--- src/rtl/lfsr_pkg.sv ---
// Shared definitions for the LFSR sharing controller: FSM states,
// LFSR geometry and the next-value / seed-fix helpers.
package lfsr_pkg;

  localparam int LFSR_WIDTH = 8;
  localparam logic [LFSR_WIDTH-1:0] LFSR_RESET_VAL = 8'h01;

  typedef enum logic [1:0] {
    SERVE = 2'd0,
    LOAD  = 2'd1,
    WARM  = 2'd2
  } state_t;

  // One Fibonacci step: feedback is the parity of bit 0 and the two taps,
  // which the caller folds into tap_mask.
  function automatic logic [LFSR_WIDTH-1:0] lfsr_next(
    input logic [LFSR_WIDTH-1:0] cur,
    input logic [LFSR_WIDTH-1:0] tap_mask
  );
    return {^(cur & tap_mask), cur[LFSR_WIDTH-1:1]};
  endfunction

  // An all-zero state would lock the LFSR up, so it becomes the reset value.
  function automatic logic [LFSR_WIDTH-1:0] lfsr_seed_fix(
    input logic [LFSR_WIDTH-1:0] seed_val
  );
    return (seed_val == 8'h00) ? LFSR_RESET_VAL : seed_val;
  endfunction

endpackage

--- src/rtl/lfsr_core.sv ---
// 8-bit two-tap Fibonacci LFSR register. A load takes priority over a
// step; with neither request the register holds.
module lfsr_core
  import lfsr_pkg::*;
#(
  parameter int TAP_ONE = 2,
  parameter int TAP_TWO = 4
) (
  input  logic                  clk,
  input  logic                  reset_n,
  input  logic                  step,
  input  logic                  load,
  input  logic [LFSR_WIDTH-1:0] load_val,
  output logic [LFSR_WIDTH-1:0] value
);

  localparam logic [LFSR_WIDTH-1:0] TAP_MASK =
    8'h01 | (8'h01 << TAP_ONE) | (8'h01 << TAP_TWO);

  logic [LFSR_WIDTH-1:0] lfsr_r;

  // LFSR state: seed load (zero substituted), else step, else hold
  always_ff @(posedge clk or negedge reset_n) begin
    if (!reset_n) begin
      lfsr_r <= LFSR_RESET_VAL;
    end else if (load) begin
      lfsr_r <= lfsr_seed_fix(load_val);
    end else if (step) begin
      lfsr_r <= lfsr_next(lfsr_r, TAP_MASK);
    end else begin
      lfsr_r <= lfsr_r;
    end
  end

  assign value = lfsr_r;

endmodule

--- src/rtl/lfsr_share_ctrl.sv ---
// Shares one LFSR between NUM_REQ requesters with round-robin grants,
// one random byte per grant, plus seed loading and a warm-up run.
module lfsr_share_ctrl
  import lfsr_pkg::*;
#(
  parameter int NUM_REQ       = 4,
  parameter int TAP_ONE       = 2,
  parameter int TAP_TWO       = 4,
  parameter int WARMUP_CYCLES = 2
) (
  input  logic                  clk,
  input  logic                  reset_n,
  input  logic                  seed_valid,
  input  logic [LFSR_WIDTH-1:0] seed,
  output logic                  seed_ready,
  input  logic [NUM_REQ-1:0]    req,
  output logic [NUM_REQ-1:0]    gnt,
  output logic                  rnd_valid,
  output logic [LFSR_WIDTH-1:0] rnd_data,
  output logic                  busy
);

  localparam int PTR_W = $clog2(NUM_REQ);
  localparam int SUM_W = PTR_W + 1;
  localparam logic [PTR_W-1:0] LAST_IDX = PTR_W'(NUM_REQ - 1);
  localparam logic [SUM_W-1:0] NUM_REQ_W = SUM_W'(NUM_REQ);
  localparam logic [7:0] WARM_INIT =
    (WARMUP_CYCLES > 0) ? 8'(WARMUP_CYCLES - 1) : 8'd0;

  state_t                state_r;
  state_t                next_state_s;
  logic [PTR_W-1:0]      rr_ptr_r;
  logic [7:0]            warm_cnt_r;
  logic [NUM_REQ-1:0]    gnt_r;
  logic                  rnd_valid_r;
  logic [LFSR_WIDTH-1:0] rnd_data_r;
  logic                  seed_ready_r;
  logic                  busy_r;

  logic [NUM_REQ-1:0]    eligible_s;
  logic [PTR_W-1:0]      winner_s;
  logic                  found_s;
  logic [NUM_REQ-1:0]    gnt_next_s;
  logic [PTR_W-1:0]      ptr_next_s;
  logic                  grant_s;
  logic                  lfsr_step_s;
  logic                  lfsr_load_s;
  logic [LFSR_WIDTH-1:0] lfsr_value_s;

  lfsr_core #(
    .TAP_ONE (TAP_ONE),
    .TAP_TWO (TAP_TWO)
  ) u_lfsr_core (
    .clk      (clk),
    .reset_n  (reset_n),
    .step     (lfsr_step_s),
    .load     (lfsr_load_s),
    .load_val (seed),
    .value    (lfsr_value_s)
  );

  // Round-robin search: first eligible requester at or after rr_ptr, wrapping.
  // A requester whose grant is showing this cycle is skipped so a held req
  // is not granted twice in a row.
  always_comb begin
    logic [SUM_W-1:0] sum_v;
    eligible_s = req & ~gnt_r;
    winner_s   = {PTR_W{1'b0}};
    found_s    = 1'b0;
    sum_v      = {SUM_W{1'b0}};
    for (int i = 0; i < NUM_REQ; i++) begin
      sum_v = {1'b0, rr_ptr_r} + SUM_W'(i);
      if (sum_v >= NUM_REQ_W) begin
        sum_v = sum_v - NUM_REQ_W;
      end else begin
        sum_v = sum_v;
      end
      if (!found_s && eligible_s[sum_v[PTR_W-1:0]]) begin
        found_s  = 1'b1;
        winner_s = sum_v[PTR_W-1:0];
      end else begin
        found_s  = found_s;
      end
    end
    gnt_next_s = {{(NUM_REQ-1){1'b0}}, 1'b1} << winner_s;
    ptr_next_s = (winner_s == LAST_IDX) ? {PTR_W{1'b0}} : winner_s + PTR_W'(1);
  end

  // FSM state register
  always_ff @(posedge clk or negedge reset_n) begin
    if (!reset_n) begin
      state_r <= SERVE;
    end else begin
      state_r <= next_state_s;
    end
  end

  // FSM next state: seed wins in SERVE; LOAD lasts one cycle; WARM counts down
  always_comb begin
    next_state_s = state_r;
    case (state_r)
      SERVE: begin
        if (seed_valid) begin
          next_state_s = LOAD;
        end else begin
          next_state_s = SERVE;
        end
      end
      LOAD: begin
        if (WARMUP_CYCLES == 0) begin
          next_state_s = SERVE;
        end else begin
          next_state_s = WARM;
        end
      end
      WARM: begin
        if (warm_cnt_r == 8'd0) begin
          next_state_s = SERVE;
        end else begin
          next_state_s = WARM;
        end
      end
      default: next_state_s = SERVE;
    endcase
  end

  // FSM outputs: grant/step/load strobes derived from state and inputs
  always_comb begin
    grant_s     = 1'b0;
    lfsr_step_s = 1'b0;
    lfsr_load_s = 1'b0;
    case (state_r)
      SERVE: begin
        if (seed_valid) begin
          lfsr_load_s = 1'b1;
        end else if (found_s) begin
          grant_s     = 1'b1;
          lfsr_step_s = 1'b1;
        end else begin
          grant_s     = 1'b0;
        end
      end
      LOAD: begin
        lfsr_step_s = 1'b0;
      end
      WARM: begin
        lfsr_step_s = 1'b1;
      end
      default: begin
        grant_s = 1'b0;
      end
    endcase
  end

  // Warm-up counter: preset in LOAD, decremented each WARM cycle
  always_ff @(posedge clk or negedge reset_n) begin
    if (!reset_n) begin
      warm_cnt_r <= 8'd0;
    end else if (state_r == LOAD) begin
      warm_cnt_r <= WARM_INIT;
    end else if ((state_r == WARM) && (warm_cnt_r != 8'd0)) begin
      warm_cnt_r <= warm_cnt_r - 8'd1;
    end else begin
      warm_cnt_r <= warm_cnt_r;
    end
  end

  // Grant/data registers: capture the pre-step LFSR value and advance rr_ptr
  always_ff @(posedge clk or negedge reset_n) begin
    if (!reset_n) begin
      gnt_r       <= {NUM_REQ{1'b0}};
      rnd_valid_r <= 1'b0;
      rnd_data_r  <= 8'h00;
      rr_ptr_r    <= {PTR_W{1'b0}};
    end else if (grant_s) begin
      gnt_r       <= gnt_next_s;
      rnd_valid_r <= 1'b1;
      rnd_data_r  <= lfsr_value_s;
      rr_ptr_r    <= ptr_next_s;
    end else begin
      gnt_r       <= {NUM_REQ{1'b0}};
      rnd_valid_r <= 1'b0;
      rnd_data_r  <= rnd_data_r;
      rr_ptr_r    <= rr_ptr_r;
    end
  end

  // Status flags registered from the next state so they track state_r exactly
  always_ff @(posedge clk or negedge reset_n) begin
    if (!reset_n) begin
      seed_ready_r <= 1'b1;
      busy_r       <= 1'b0;
    end else begin
      seed_ready_r <= (next_state_s == SERVE);
      busy_r       <= (next_state_s != SERVE);
    end
  end

  assign gnt        = gnt_r;
  assign rnd_valid  = rnd_valid_r;
  assign rnd_data   = rnd_data_r;
  assign seed_ready = seed_ready_r;
  assign busy       = busy_r;

endmodule

--- config.mk ---
export PLATFORM = ihp-sg13g2
export DESIGN_NAME = lfsr_share_ctrl
export DESIGN_NICKNAME = d
export VERILOG_FILES = /design/src/rtl/lfsr_pkg.sv /design/src/rtl/lfsr_core.sv /design/src/rtl/lfsr_share_ctrl.sv
export SDC_FILE = /design/constraint.sdc
export NUM_CORES = 1
export LEC_CHECK = 0
export ABC_AREA = 1
export BUFFER_PORTS_ARGS = -buffer_cell sg13g2_buf_2
export CORE_MARGIN = 20
export CORE_UTILIZATION = 23
export CTS_BUF_LIST = sg13g2_buf_2
export DETAILED_ROUTE_END_ITERATION = 6
export PLACE_DENSITY_LB_ADDON = 0.1
export SYNTH_ARGS = -nofsm -noshare
export SYNTH_HDL_FRONTEND = slang
export SYNTH_SLANG_ARGS = --single-unit
--- constraint.sdc ---
create_clock -name clk -period 1.2 [get_ports clk]
set_input_delay 0.06 -clock clk [delete_from_list [all_inputs] [get_ports clk]]
set_output_delay 0.06 -clock clk [all_outputs]
set_load 0.02 [all_outputs]
==> impl_results.md, run 1 <==
* All-Layer GR Usage at 0.0364
* Top sig layer: Metal4
* CP required at roughly 1300 ps
* Max_cap viols at 0
* WL/cell at ~22 um
* Routed length on Metal2 at between 3000 and 4000 um
* Ant diodes at 0
* Row cnt at 31
* DRT Pass-1 Iters at 4
* Tap Count at 0
* Die Area at 25900 um^2
* Final period util at 0.973
* Seq/Total Area, Yosys at 0.510
* First-pass GRT wire length at approximately 10000 um
* WL Metal3 at around 3300 um
* HP Class: primary input to flip-flop
* Post-synth cell types at 27
* Post-DP HPWL at between 5000 and 6000 um
* Share of cells above drive strength 1 at 0.278
* Final Skew at around 9.5 ps
* Post-Syn Nets at between 200 and 250
* Critical Path Start Type: flip-flop
* CP peak stage delay at 200 ps
* Final worst-path setup slack at approximately 32 ps
* Synth warn at 1
* Most frequent cells in the layout: 43 x buf_2, 40 x nand2_1, 37 x buf_1, 35 x inv_1, 33 x dfrbpq_1
* Commonest non-fill, non-tap cell in the layout: buf_2
* Final Max Slew Viols at 0
* Max clock buf depth at 2
* Status: completed
* # H-tree levels at 3
* Slew Limit Headroom at 0.903
* CTS Buf Count at 9
* Crit-path max FO at 8
* Area Growth Syn to Fin at 24.1%
* Leak Pwr at between 0.6 and 0.7 uW
* Fin util at 0.296
* DIE WIDTH at 161 um
* CP cell instances: buf_8, inv_8, nand3_1, nand2_2, nor2_2, nand2_2, nand2_2, nand3b_1, buf_4, buf_1, mux2_1
* Endpoint type of the worst setup path: flip-flop
* Root Buffer: buf_2
* Metal4 wire length at ~26 um
* Fin. Hold Viols at 0
* Synth Instances at around 230
* Io pins at 30
* Total grt overflow at 0
* DIE HEIGHT at between 150 and 200 um
* Antenna viol nets, final at 0
* Port bufs at 29
* RSZ-0062 raised after global routing: true
* RD Place Congestion at about 0.5
* Core Footprint at 14100 um^2
* Filler instances at 985
* Initial antenna violation count at 0
* Worst vdd ir at 12.5 mV
* Clock Pin Slew Worst Setup and Hold Paths at ~70 ps
* Kind of critical path: flip-flop to flip-flop
* Syn_area_per_cell at between 10 and 15 um^2
* Setup-failing EPs final at 0
* Maximum number of pins on one net before global-route repair at 9
* Initial DRC count at roughly 50
* CTS tree: built
* Vias per Instance at approximately 5.3
* Worst EP arrival at ~1300 ps
* Fmax at around 0.86 GHz
* Vias in the first global route at ~1700
* Worst Max-Slew Pin Slew at ~240 ps
* Layout net count at roughly 330
* Pins over their fanout limit at 0
* Initial Utilization at 0.238
* Drt total wl at roughly 6800 um
* Min Clock Period, post-route at around 1200 ps
* PwrDens at 1270 nW/um^2
* Yosys reg bits at 35
* Later-pin clock latency in the skew report at roughly 250 ps
* Dpl ws at 10.4 ps
* Worst path slowest cell: dfrbpq_2
* Via Count at between 1500 and 2000
* Critical path's most frequent cell: nand2_2
* Clk sinks at 35
* Cell area after synthesis at ~3400 um^2
* # DRC at 0
[where the power goes]
group / total, uW / internal, uW / switching (uW)
sequential: 2440 / 2270 / 168
combinational: 2420 / 1070 / 1350
clock: 434 / 160 / 274
[worst paths after layout]
check	from	end	slack (ps)	cells past startpoint
setup / recovery	rr_ptr_r[0]	u_lfsr_core.value[0]	30	11
hold / removal	seed_valid	state_r[0]	60	3
setup reg to reg	rr_ptr_r[0]	u_lfsr_core.value[0]	30	11
hold reg to reg	warm_cnt_r[7]	warm_cnt_r[7]	280	2
max in group asynchronous	reset_n	busy	500	3
min in group asynchronous	reset_n	u_lfsr_core.value[5]	390	2
[worst max-delay path: cells and delay by family (launching register included)]
family | cells | cell delay [ps]
buffers and inverters | 4 | 320
multiplexers | 1 | 150
flip-flops | 1 | 200
AND/OR/NAND/NOR | 6 | 390
[stage by stage]
step / cells / hold slack [ps] / total power [uW] / setup TNS (ps) / cell area [um^2]
6_report: 313 / 64.8 / 5290 / 0 / 4170
2_1_floorplan: 228 / 157 / 3860 / 0 / 3360
3_5_place_dp: 284 / 269 / 4540 / 0 / 3810
5_1_grt: 313 / 48.8 / 5710 / -606 / 4170
4_1_cts: 298 / 19.6 / 5010 / 0 / 3930
3_3_place_gp: 284 / 267 / 4570 / 0 / 3810
[cell usage after synthesis]
cell type | n | share of area
nand2_1 | 58 | 0.13
dfrbpq_1 | 35 | 0.51
inv_1 | 31 | 0.050
o21ai_1 | 27 | 0.073
nand3_1 | 23 | 0.062
nor2_1 | 11 | 0.024
a21oi_1 | 4 | 0.011
buf_8 | 3 | 0.021
nand2_2 | 3 | 0.0097
nand3b_1 | 3 | 0.011
nor2_2 | 3 | 0.0097
nor2b_1 | 3 | 0.0081
nor3_1 | 3 | 0.0081
xnor2_1 | 3 | 0.013
buf_1 | 2 | 0.0043
nand2b_1 | 2 | 0.0054
nand2b_2 | 2 | 0.0086
nand4_1 | 2 | 0.0065
xor2_1 | 2 | 0.0086
buf_2 | 1 | 0.0027
buf_4 | 1 | 0.0043
inv_2 | 1 | 0.0022
inv_4 | 1 | 0.0032
inv_8 | 1 | 0.0054
mux2_1 | 1 | 0.0054
nor3_2 | 1 | 0.0049
nor4_1 | 1 | 0.0032
[logic make-up (layout without fill, tap and decap cells)]
logic type | after synthesis | count (layout) | share of synthesized area
buffers and inverters | 41 | 126 | 0.0933
XOR/XNOR | 5 | 5 | 0.0216
multiplexers | 1 | 1 | 0.00539
AO/OA/AOI/OAI | 31 | 31 | 0.0836
AND/OR/NAND/NOR | 115 | 115 | 0.286
flip-flops | 35 | 35 | 0.510
[state kept, by name (all words and copies together), names as in the netlist]
register           count
warm_cnt_r             8
rnd_data               8
state_r                2
rr_ptr_r               2
u_lfsr_core.value      8
busy                   1
seed_ready             1
rnd_valid              1
gnt                    4
[what timing repair did]
item / in CTS / in global routing
setup buffers: 0 / 15
gates resized for setup: 3 / 30
hold endpoints to repair: 0 / 1
pin swaps: 0 / 14
setup endpoints to repair: 5 / 30
hold buffers: 0 / 1
gates cloned: 0 / 0
[layer usage]
layer   vias up  global-route usage
Metal1      925                   -
Metal2      720              0.0799
Metal3        7              0.0668
Metal4        0                   0
Metal5        -                   0
[final cells by class]
cell class / count / area (um^2) / share of cell area
multi-input combinational: 152 / 1420 / 0.341
clock buffer: 9 / 81.6 / 0.0196
sequential: 35 / 1720 / 0.412
timing repair buffer: 78 / 717 / 0.172
inverter: 34 / 207 / 0.0496
clock inverter: 5 / 27.2 / 0.00652
Power figures use the tool's default switching activity.
==> run 2: changes to the inputs <==
--- a/config.mk
+++ b/config.mk
@@ -12,6 +12,7 @@
 export CTS_BUF_LIST = sg13g2_buf_2
 export DETAILED_ROUTE_END_ITERATION = 6
 export PLACE_DENSITY_LB_ADDON = 0.1
+export SETUP_SLACK_MARGIN = 0.4
 export SYNTH_ARGS = -nofsm -noshare
 export SYNTH_HDL_FRONTEND = slang
 export SYNTH_SLANG_ARGS = --single-unit
==> constraint.sdc (replaced) <==
create_clock -name clk -period 1.4 [get_ports clk]
set_input_delay 0.07 -clock clk [delete_from_list [all_inputs] [get_ports clk]]
set_output_delay 0.07 -clock clk [all_outputs]
set_load 0.02 [all_outputs]
==> run 2 against run 1 <==
Global-route usage increased by 0.18 points; non-clock buffer count increased by 6; sequential share of layout area decreased by 0.95 points; clock power fell by 4.6%; final cell count increased by 2.6%; sequential power fell by 14%; clock-buffer cell count increased by 2; critical path type unchanged; critical endpoint is now warm_cnt_r[2].
==> impl_results.md, run 2 (same netlist as run 1, synthesis figures left out) <==
* Status: completed
* Crit path buf inv count at 9
* Leak Pwr at approximately 0.63 uW
* Final period util at 0.862
* Vias per Instance at between 5 and 6
* Internal at 3080 uW
* WL Metal3 at 3270 um
* CTS tree: built
* Power Total at 4690 uW
* Filler instances at approximately 980
* Endpoint type of the worst setup path: flip-flop
* Seq pwr share at 0.449
* Setup-failing EPs final at 0
* Port bufs at 29
* Net Switching at 1610 uW
* Worst path slowest cell: dfrbpq_2
* Vias in the first global route at between 1500 and 2000
* Metal4 wire length at roughly 7 um
* DIE WIDTH at roughly 160 um
* Min Clock Period, post-route at 1210 ps
* Setup_tns at 0 ps
* RD Place Congestion at 0.515
* Sw Ratio at 0.343
* DIE HEIGHT at ~160 um
* Core Footprint at 14100 um^2
* Initial antenna violation count at 0
* Critical Path Start Type: flip-flop
* Worst Max-Slew Pin Slew at 235 ps
* PwrDens at 1090 nW/um^2
* Clock power share at 0.088
* Fmax at 0.829 GHz
* Worst vdd ir at ~13 mV
* Max clock buf depth at 2
* HP Class: primary input to asynchronous set/reset pin
* CP peak stage delay at about 200 ps
* Pins over their fanout limit at 0
* Io pins at 30
* # DRC at 0
* Final Max Slew Viols at 0
* Later-pin clock latency in the skew report at roughly 260 ps
* Area of the multi-input gates at 1450 um^2
* DRT Pass-1 Iters at 4
* Fin. Hold Viols at 0
* Share of cells above drive strength 1 at 0.327
* CP cell instances: nor3_2, buf_1, buf_1, buf_1, buf_1, buf_1, buf_1, buf_1, buf_1, buf_2, nor2b_1, o21ai_1
* Row cnt at 31
* Critical path's most frequent cell: buf_1
* CP top delay family: buffers and inverters
* Max_cap viols at 0
* Commonest non-fill, non-tap cell in the layout: buf_2
* Area Growth Syn to Fin at 27.8%
* Total grt overflow at 0
* WL/cell at ~22 um
* Initial Utilization at 0.238
* First-pass GRT wire length at ~11000 um
* Drt total wl at 6950 um
* RSZ-0062 raised after global routing: true
* Maximum number of pins on one net before global-route repair at 9
* CTS Buf Count at 9
* Post-DP HPWL at roughly 5100 um
* Die Area at roughly 26000 um^2
* Final Skew at between 15 and 20 ps
* Hold_buf cts at 0
* # H-tree levels at 3
* CP required at roughly 1500 ps
* All-Layer GR Usage at 0.0382
* Clk sinks at 35
* Via Count at 1687
* Total area of sequential cells at 1730 um^2
* Most frequent cells in the layout: 47 x buf_2, 41 x buf_1, 37 x nand2_1, 35 x inv_1
* Worst EP arrival at 1330 ps
* Tap Count at 0
* Root Buffer: buf_2
* Crit-path max FO at 2
* Clock Pin Slew Worst Setup and Hold Paths at ~70 ps
* Antenna viol nets, final at 0
* Initial DRC count at 70
* Layout net count at 331
* Routed length on Metal2 at about 3700 um
* Top sig layer: Metal4
* Slew Limit Headroom at 0.906
* Kind of critical path: flip-flop to flip-flop
* Power share of the combinational group at 0.463
* Ant diodes at 0
## run 2: cell count changes in the layout (fill, tap and decap cells not counted), sizes merged
cell / change
buf: +9
dlygate4sd3: -1
## run 2: worst paths after layout
check                              startpoint              endpoint  slack (ps)  cells after the start
worst max-delay path            warm_cnt_r[2]         warm_cnt_r[2]         190                     12
worst min-delay path                  reset_n  u_lfsr_core.value[6]          60                      1
worst max register to register  warm_cnt_r[2]         warm_cnt_r[2]         190                     12
worst min register to register  warm_cnt_r[7]         warm_cnt_r[7]         290                      2
max in group asynchronous             reset_n  u_lfsr_core.value[1]        1010                      3
min in group clk                   seed_valid            seed_ready          60                      3
## run 2: power groups by stage
stage / Clock (uW) / Combinational, uW / Sequential (uW)
after CTS: 435 / 2040 / 2110
after global routing: 476 / 2400 / 2130
after floorplan: 0 / 1160 / 2190
after global placement: 0 / 1650 / 2150
after detailed placement: 0 / 1620 / 2140
final: 414 / 2170 / 2100
## run 2: timing repair
item / 4_1_cts / 5_1_grt
cloned: 0 / 0
setup buffers: 31 / 10
setup endpoints to repair: 33 / 33
gates resized for setup: 35 / 9
pin swaps: 27 / 9
## run 2: metal layers
metal,global-route usage,vias to the layer above
Metal5,0,-
Metal4,0,0
Metal3,0.0646,4
Metal2,0.0912,747
Metal1,-,936
## run 2: layout make-up
type	count	area share
Sequential cell	35	0.402
Inverter	34	0.0490
Clock buffer	11	0.0232
Clock inverter	5	0.00633
Multi-Input combinational cell	152	0.338
Timing Repair Buffer	84	0.182
## run 2: worst register-to-register path, stage delays in order, from the launching register on
cell and delay [ps]:
dfrbpq_2 200, nor3_2 120, buf_1 100, buf_1 70, buf_1 70, buf_1 60, buf_1 60, buf_1 70
buf_1 70, buf_1 60, buf_2 70, nor2b_1 30, o21ai_1 90
## run 2: stage by stage
stage          hold WS (ps)   util  instances  setup WS, ps  instance area, um^2
3_5_place_dp            270  0.260        264           102                 3670
4_1_cts                53.7  0.296        311           233                 4180
3_3_place_gp            269  0.260        264           130                 3670
6_report               56.8  0.304        321           193                 4300
2_1_floorplan           167      -        228           365                 3390
5_1_grt                43.4  0.304        321          77.7                 4300
==> run 3: changes to the inputs <==
==> constraint.sdc (replaced) <==
create_clock -name clk -period 1.5 [get_ports clk]
set_input_delay 0.075 -clock clk [delete_from_list [all_inputs] [get_ports clk]]
set_output_delay 0.075 -clock clk [all_outputs]
set_load 0.02 [all_outputs]
==> run 3 against run 2 <==
First-iteration DRC count grew 54%; final cell count unchanged; register-to-register slack improved by 70 ps; maximum frequency fell by 2.7%.
==> impl_results.md, run 3 (same netlist as run 1, synthesis figures left out) <==
* Share of cells above drive strength 1 at 0.277
* PwrDens at approximately 1000 nW/um^2
* HP Class: primary input to asynchronous set/reset pin
* Initial DRC count at between 100 and 150
* Worst vdd ir at roughly 9 mV
* Final Skew at around 8.9 ps
* Fin. Hold Viols at 0
* Ant diodes at 0
* Total grt overflow at 0
* Vias in the first global route at 1781
* Later-pin clock latency in the skew report at 250 ps
* CP cell instances: buf_8, xnor2_1, inv_1, nand3_1, nand2_2, nand3b_1, nor2b_2, nand3_1, nand3_1
* Fin util at 0.300
* CTS Buf Count at 9
* CP required at about 1600 ps
* Antenna viol nets, final at 0
* Seq pwr share at 0.460
* Hold_buf cts at 0
* Pins over their fanout limit at 0
* Net Switching at 1480 uW
* Io pins at 30
* Setup-failing EPs final at 0
* Critical Path Start Type: flip-flop
* Vias per Instance at 5.20
* # H-tree levels at 3
* Tap Count at 0
* Initial Utilization at 0.238
* WL/cell at roughly 22 um
* Via Count at 1669
* CP peak stage delay at 270 ps
* DIE HEIGHT at 161 um
* Die Area at ~26000 um^2
* Power share of the combinational group at 0.456
* Clock Pin Slew Worst Setup and Hold Paths at roughly 70 ps
* Fmax at slightly above 0.8 GHz
* Internal at 2820 uW
* Kind of critical path: flip-flop to flip-flop
* Post-DP HPWL at just over 5000 um
* All-Layer GR Usage at 0.0393
* Setup_tns at 0 ps
* Port bufs at 29
* Critical path's most frequent cell: nand3_1
* Layout net count at roughly 330
* Metal4 wire length at 40 um
* Slew Limit Headroom at 0.905
* WL Metal3 at 3210 um
* Max clock buf depth at 2
* Max_cap viols at 0
* Final period util at 0.827
* Routed length on Metal2 at roughly 3900 um
* RSZ-0062 raised after global routing: true
* Worst EP arrival at 1370 ps
* RD Place Congestion at 0.508
* Worst Max-Slew Pin Slew at around 240 ps
* Status: completed
* Most frequent cells in the layout: 45 x buf_2, 45 x buf_1, 40 x nand2_1, 36 x inv_1, 31 x dfrbpq_1
* Final Max Slew Viols at 0
* Crit-path max FO at 7
* CTS tree: built
* Min Clock Period, post-route at 1240 ps
* Sw Ratio at 0.343
* DRT Pass-1 Iters at 4
* Root Buffer: buf_2
* Endpoint type of the worst setup path: flip-flop
* Maximum number of pins on one net before global-route repair at 9
* Clock power share at 0.083
* DIE WIDTH at roughly 160 um
* Worst path slowest cell: dfrbpq_2
* Leak Pwr at between 0.6 and 0.7 uW
* Row cnt at 31
* Core Footprint at approximately 14000 um^2
* Clk sinks at 35
* # DRC at 0
* Area Growth Syn to Fin at 25.7%
* Drt total wl at between 7000 and 8000 um
* First-pass GRT wire length at around 11000 um
* Initial antenna violation count at 0
[run 3: per-layer routing]
metal / GRT usage / up-vias / share of wire
Metal5: 0 / - / 0
Metal4: 0 / 0 / 0.0056
Metal3: 0.0644 / 15 / 0.45
Metal2: 0.0964 / 718 / 0.55
Metal1: - / 936 / -
[run 3: path summary, 6_finish.rpt]
check | endpoint | slack (ps) | depth (start not counted) | startpoint
worst max-delay path | rr_ptr_r[1] | 260 | 9 | rr_ptr_r[0]
worst min-delay path | rnd_data[0] | 80 | 1 | reset_n
worst max register to register | rr_ptr_r[1] | 260 | 9 | rr_ptr_r[0]
worst min register to register | warm_cnt_r[7] | 280 | 2 | warm_cnt_r[7]
max in group asynchronous | gnt[3] | 1020 | 3 | reset_n
min in group clk | u_lfsr_core.value[7] | 90 | 5 | seed[7]
[run 3: cell type report]
| class | instances | area (um^2) |
|---|---|---|
| Clock buffer | 9 | 81.6 |
| Clock inverter | 5 | 27.2 |
| Fill cell | 996 | 9890 |
| Inverter | 34 | 205 |
| Multi-Input combinational cell | 152 | 1420 |
| Sequential cell | 35 | 1720 |
| Timing Repair Buffer | 86 | 771 |
[run 3: stage by stage]
stage / setup WS [ps] / cells / hold WS (ps) / power (uW) / instance area [um^2]
finish: 260 / 321 / 75.1 / 4290 / 4230
global route: 166 / 321 / 47.5 / 4620 / 4230
CTS: 315 / 317 / 68.6 / 4250 / 4170
detailed placement: 116 / 264 / 268 / 3460 / 3630
global placement: 133 / 264 / 271 / 3480 / 3630
floorplan: 436 / 228 / 172 / 3090 / 3360
[run 3: worst max-delay path: cells and delay by family, from the launching register on]
| kind | cells | cell delay [ps] |
|---|---|---|
| simple gates | 6 | 510 |
| flops | 1 | 270 |
| buf+inv | 2 | 200 |
| xor+xnor | 1 | 130 |
[run 3: power by group through the flow]
stage	Sequential [uW]	Clock (uW)	Combinational [uW]
after floorplan	2030	0	1060
after CTS	1980	375	1890
after global routing	2010	423	2190
final	1980	357	1960
after detailed placement	2000	0	1460
after global placement	2010	0	1480
[run 3: timing repair]
item                                    in CTS  in global routing
pin swaps                                   17                 14
endpoints found under the setup margin      31                 32
setup buffers                               39                  4
gates resized for setup                     34                  7
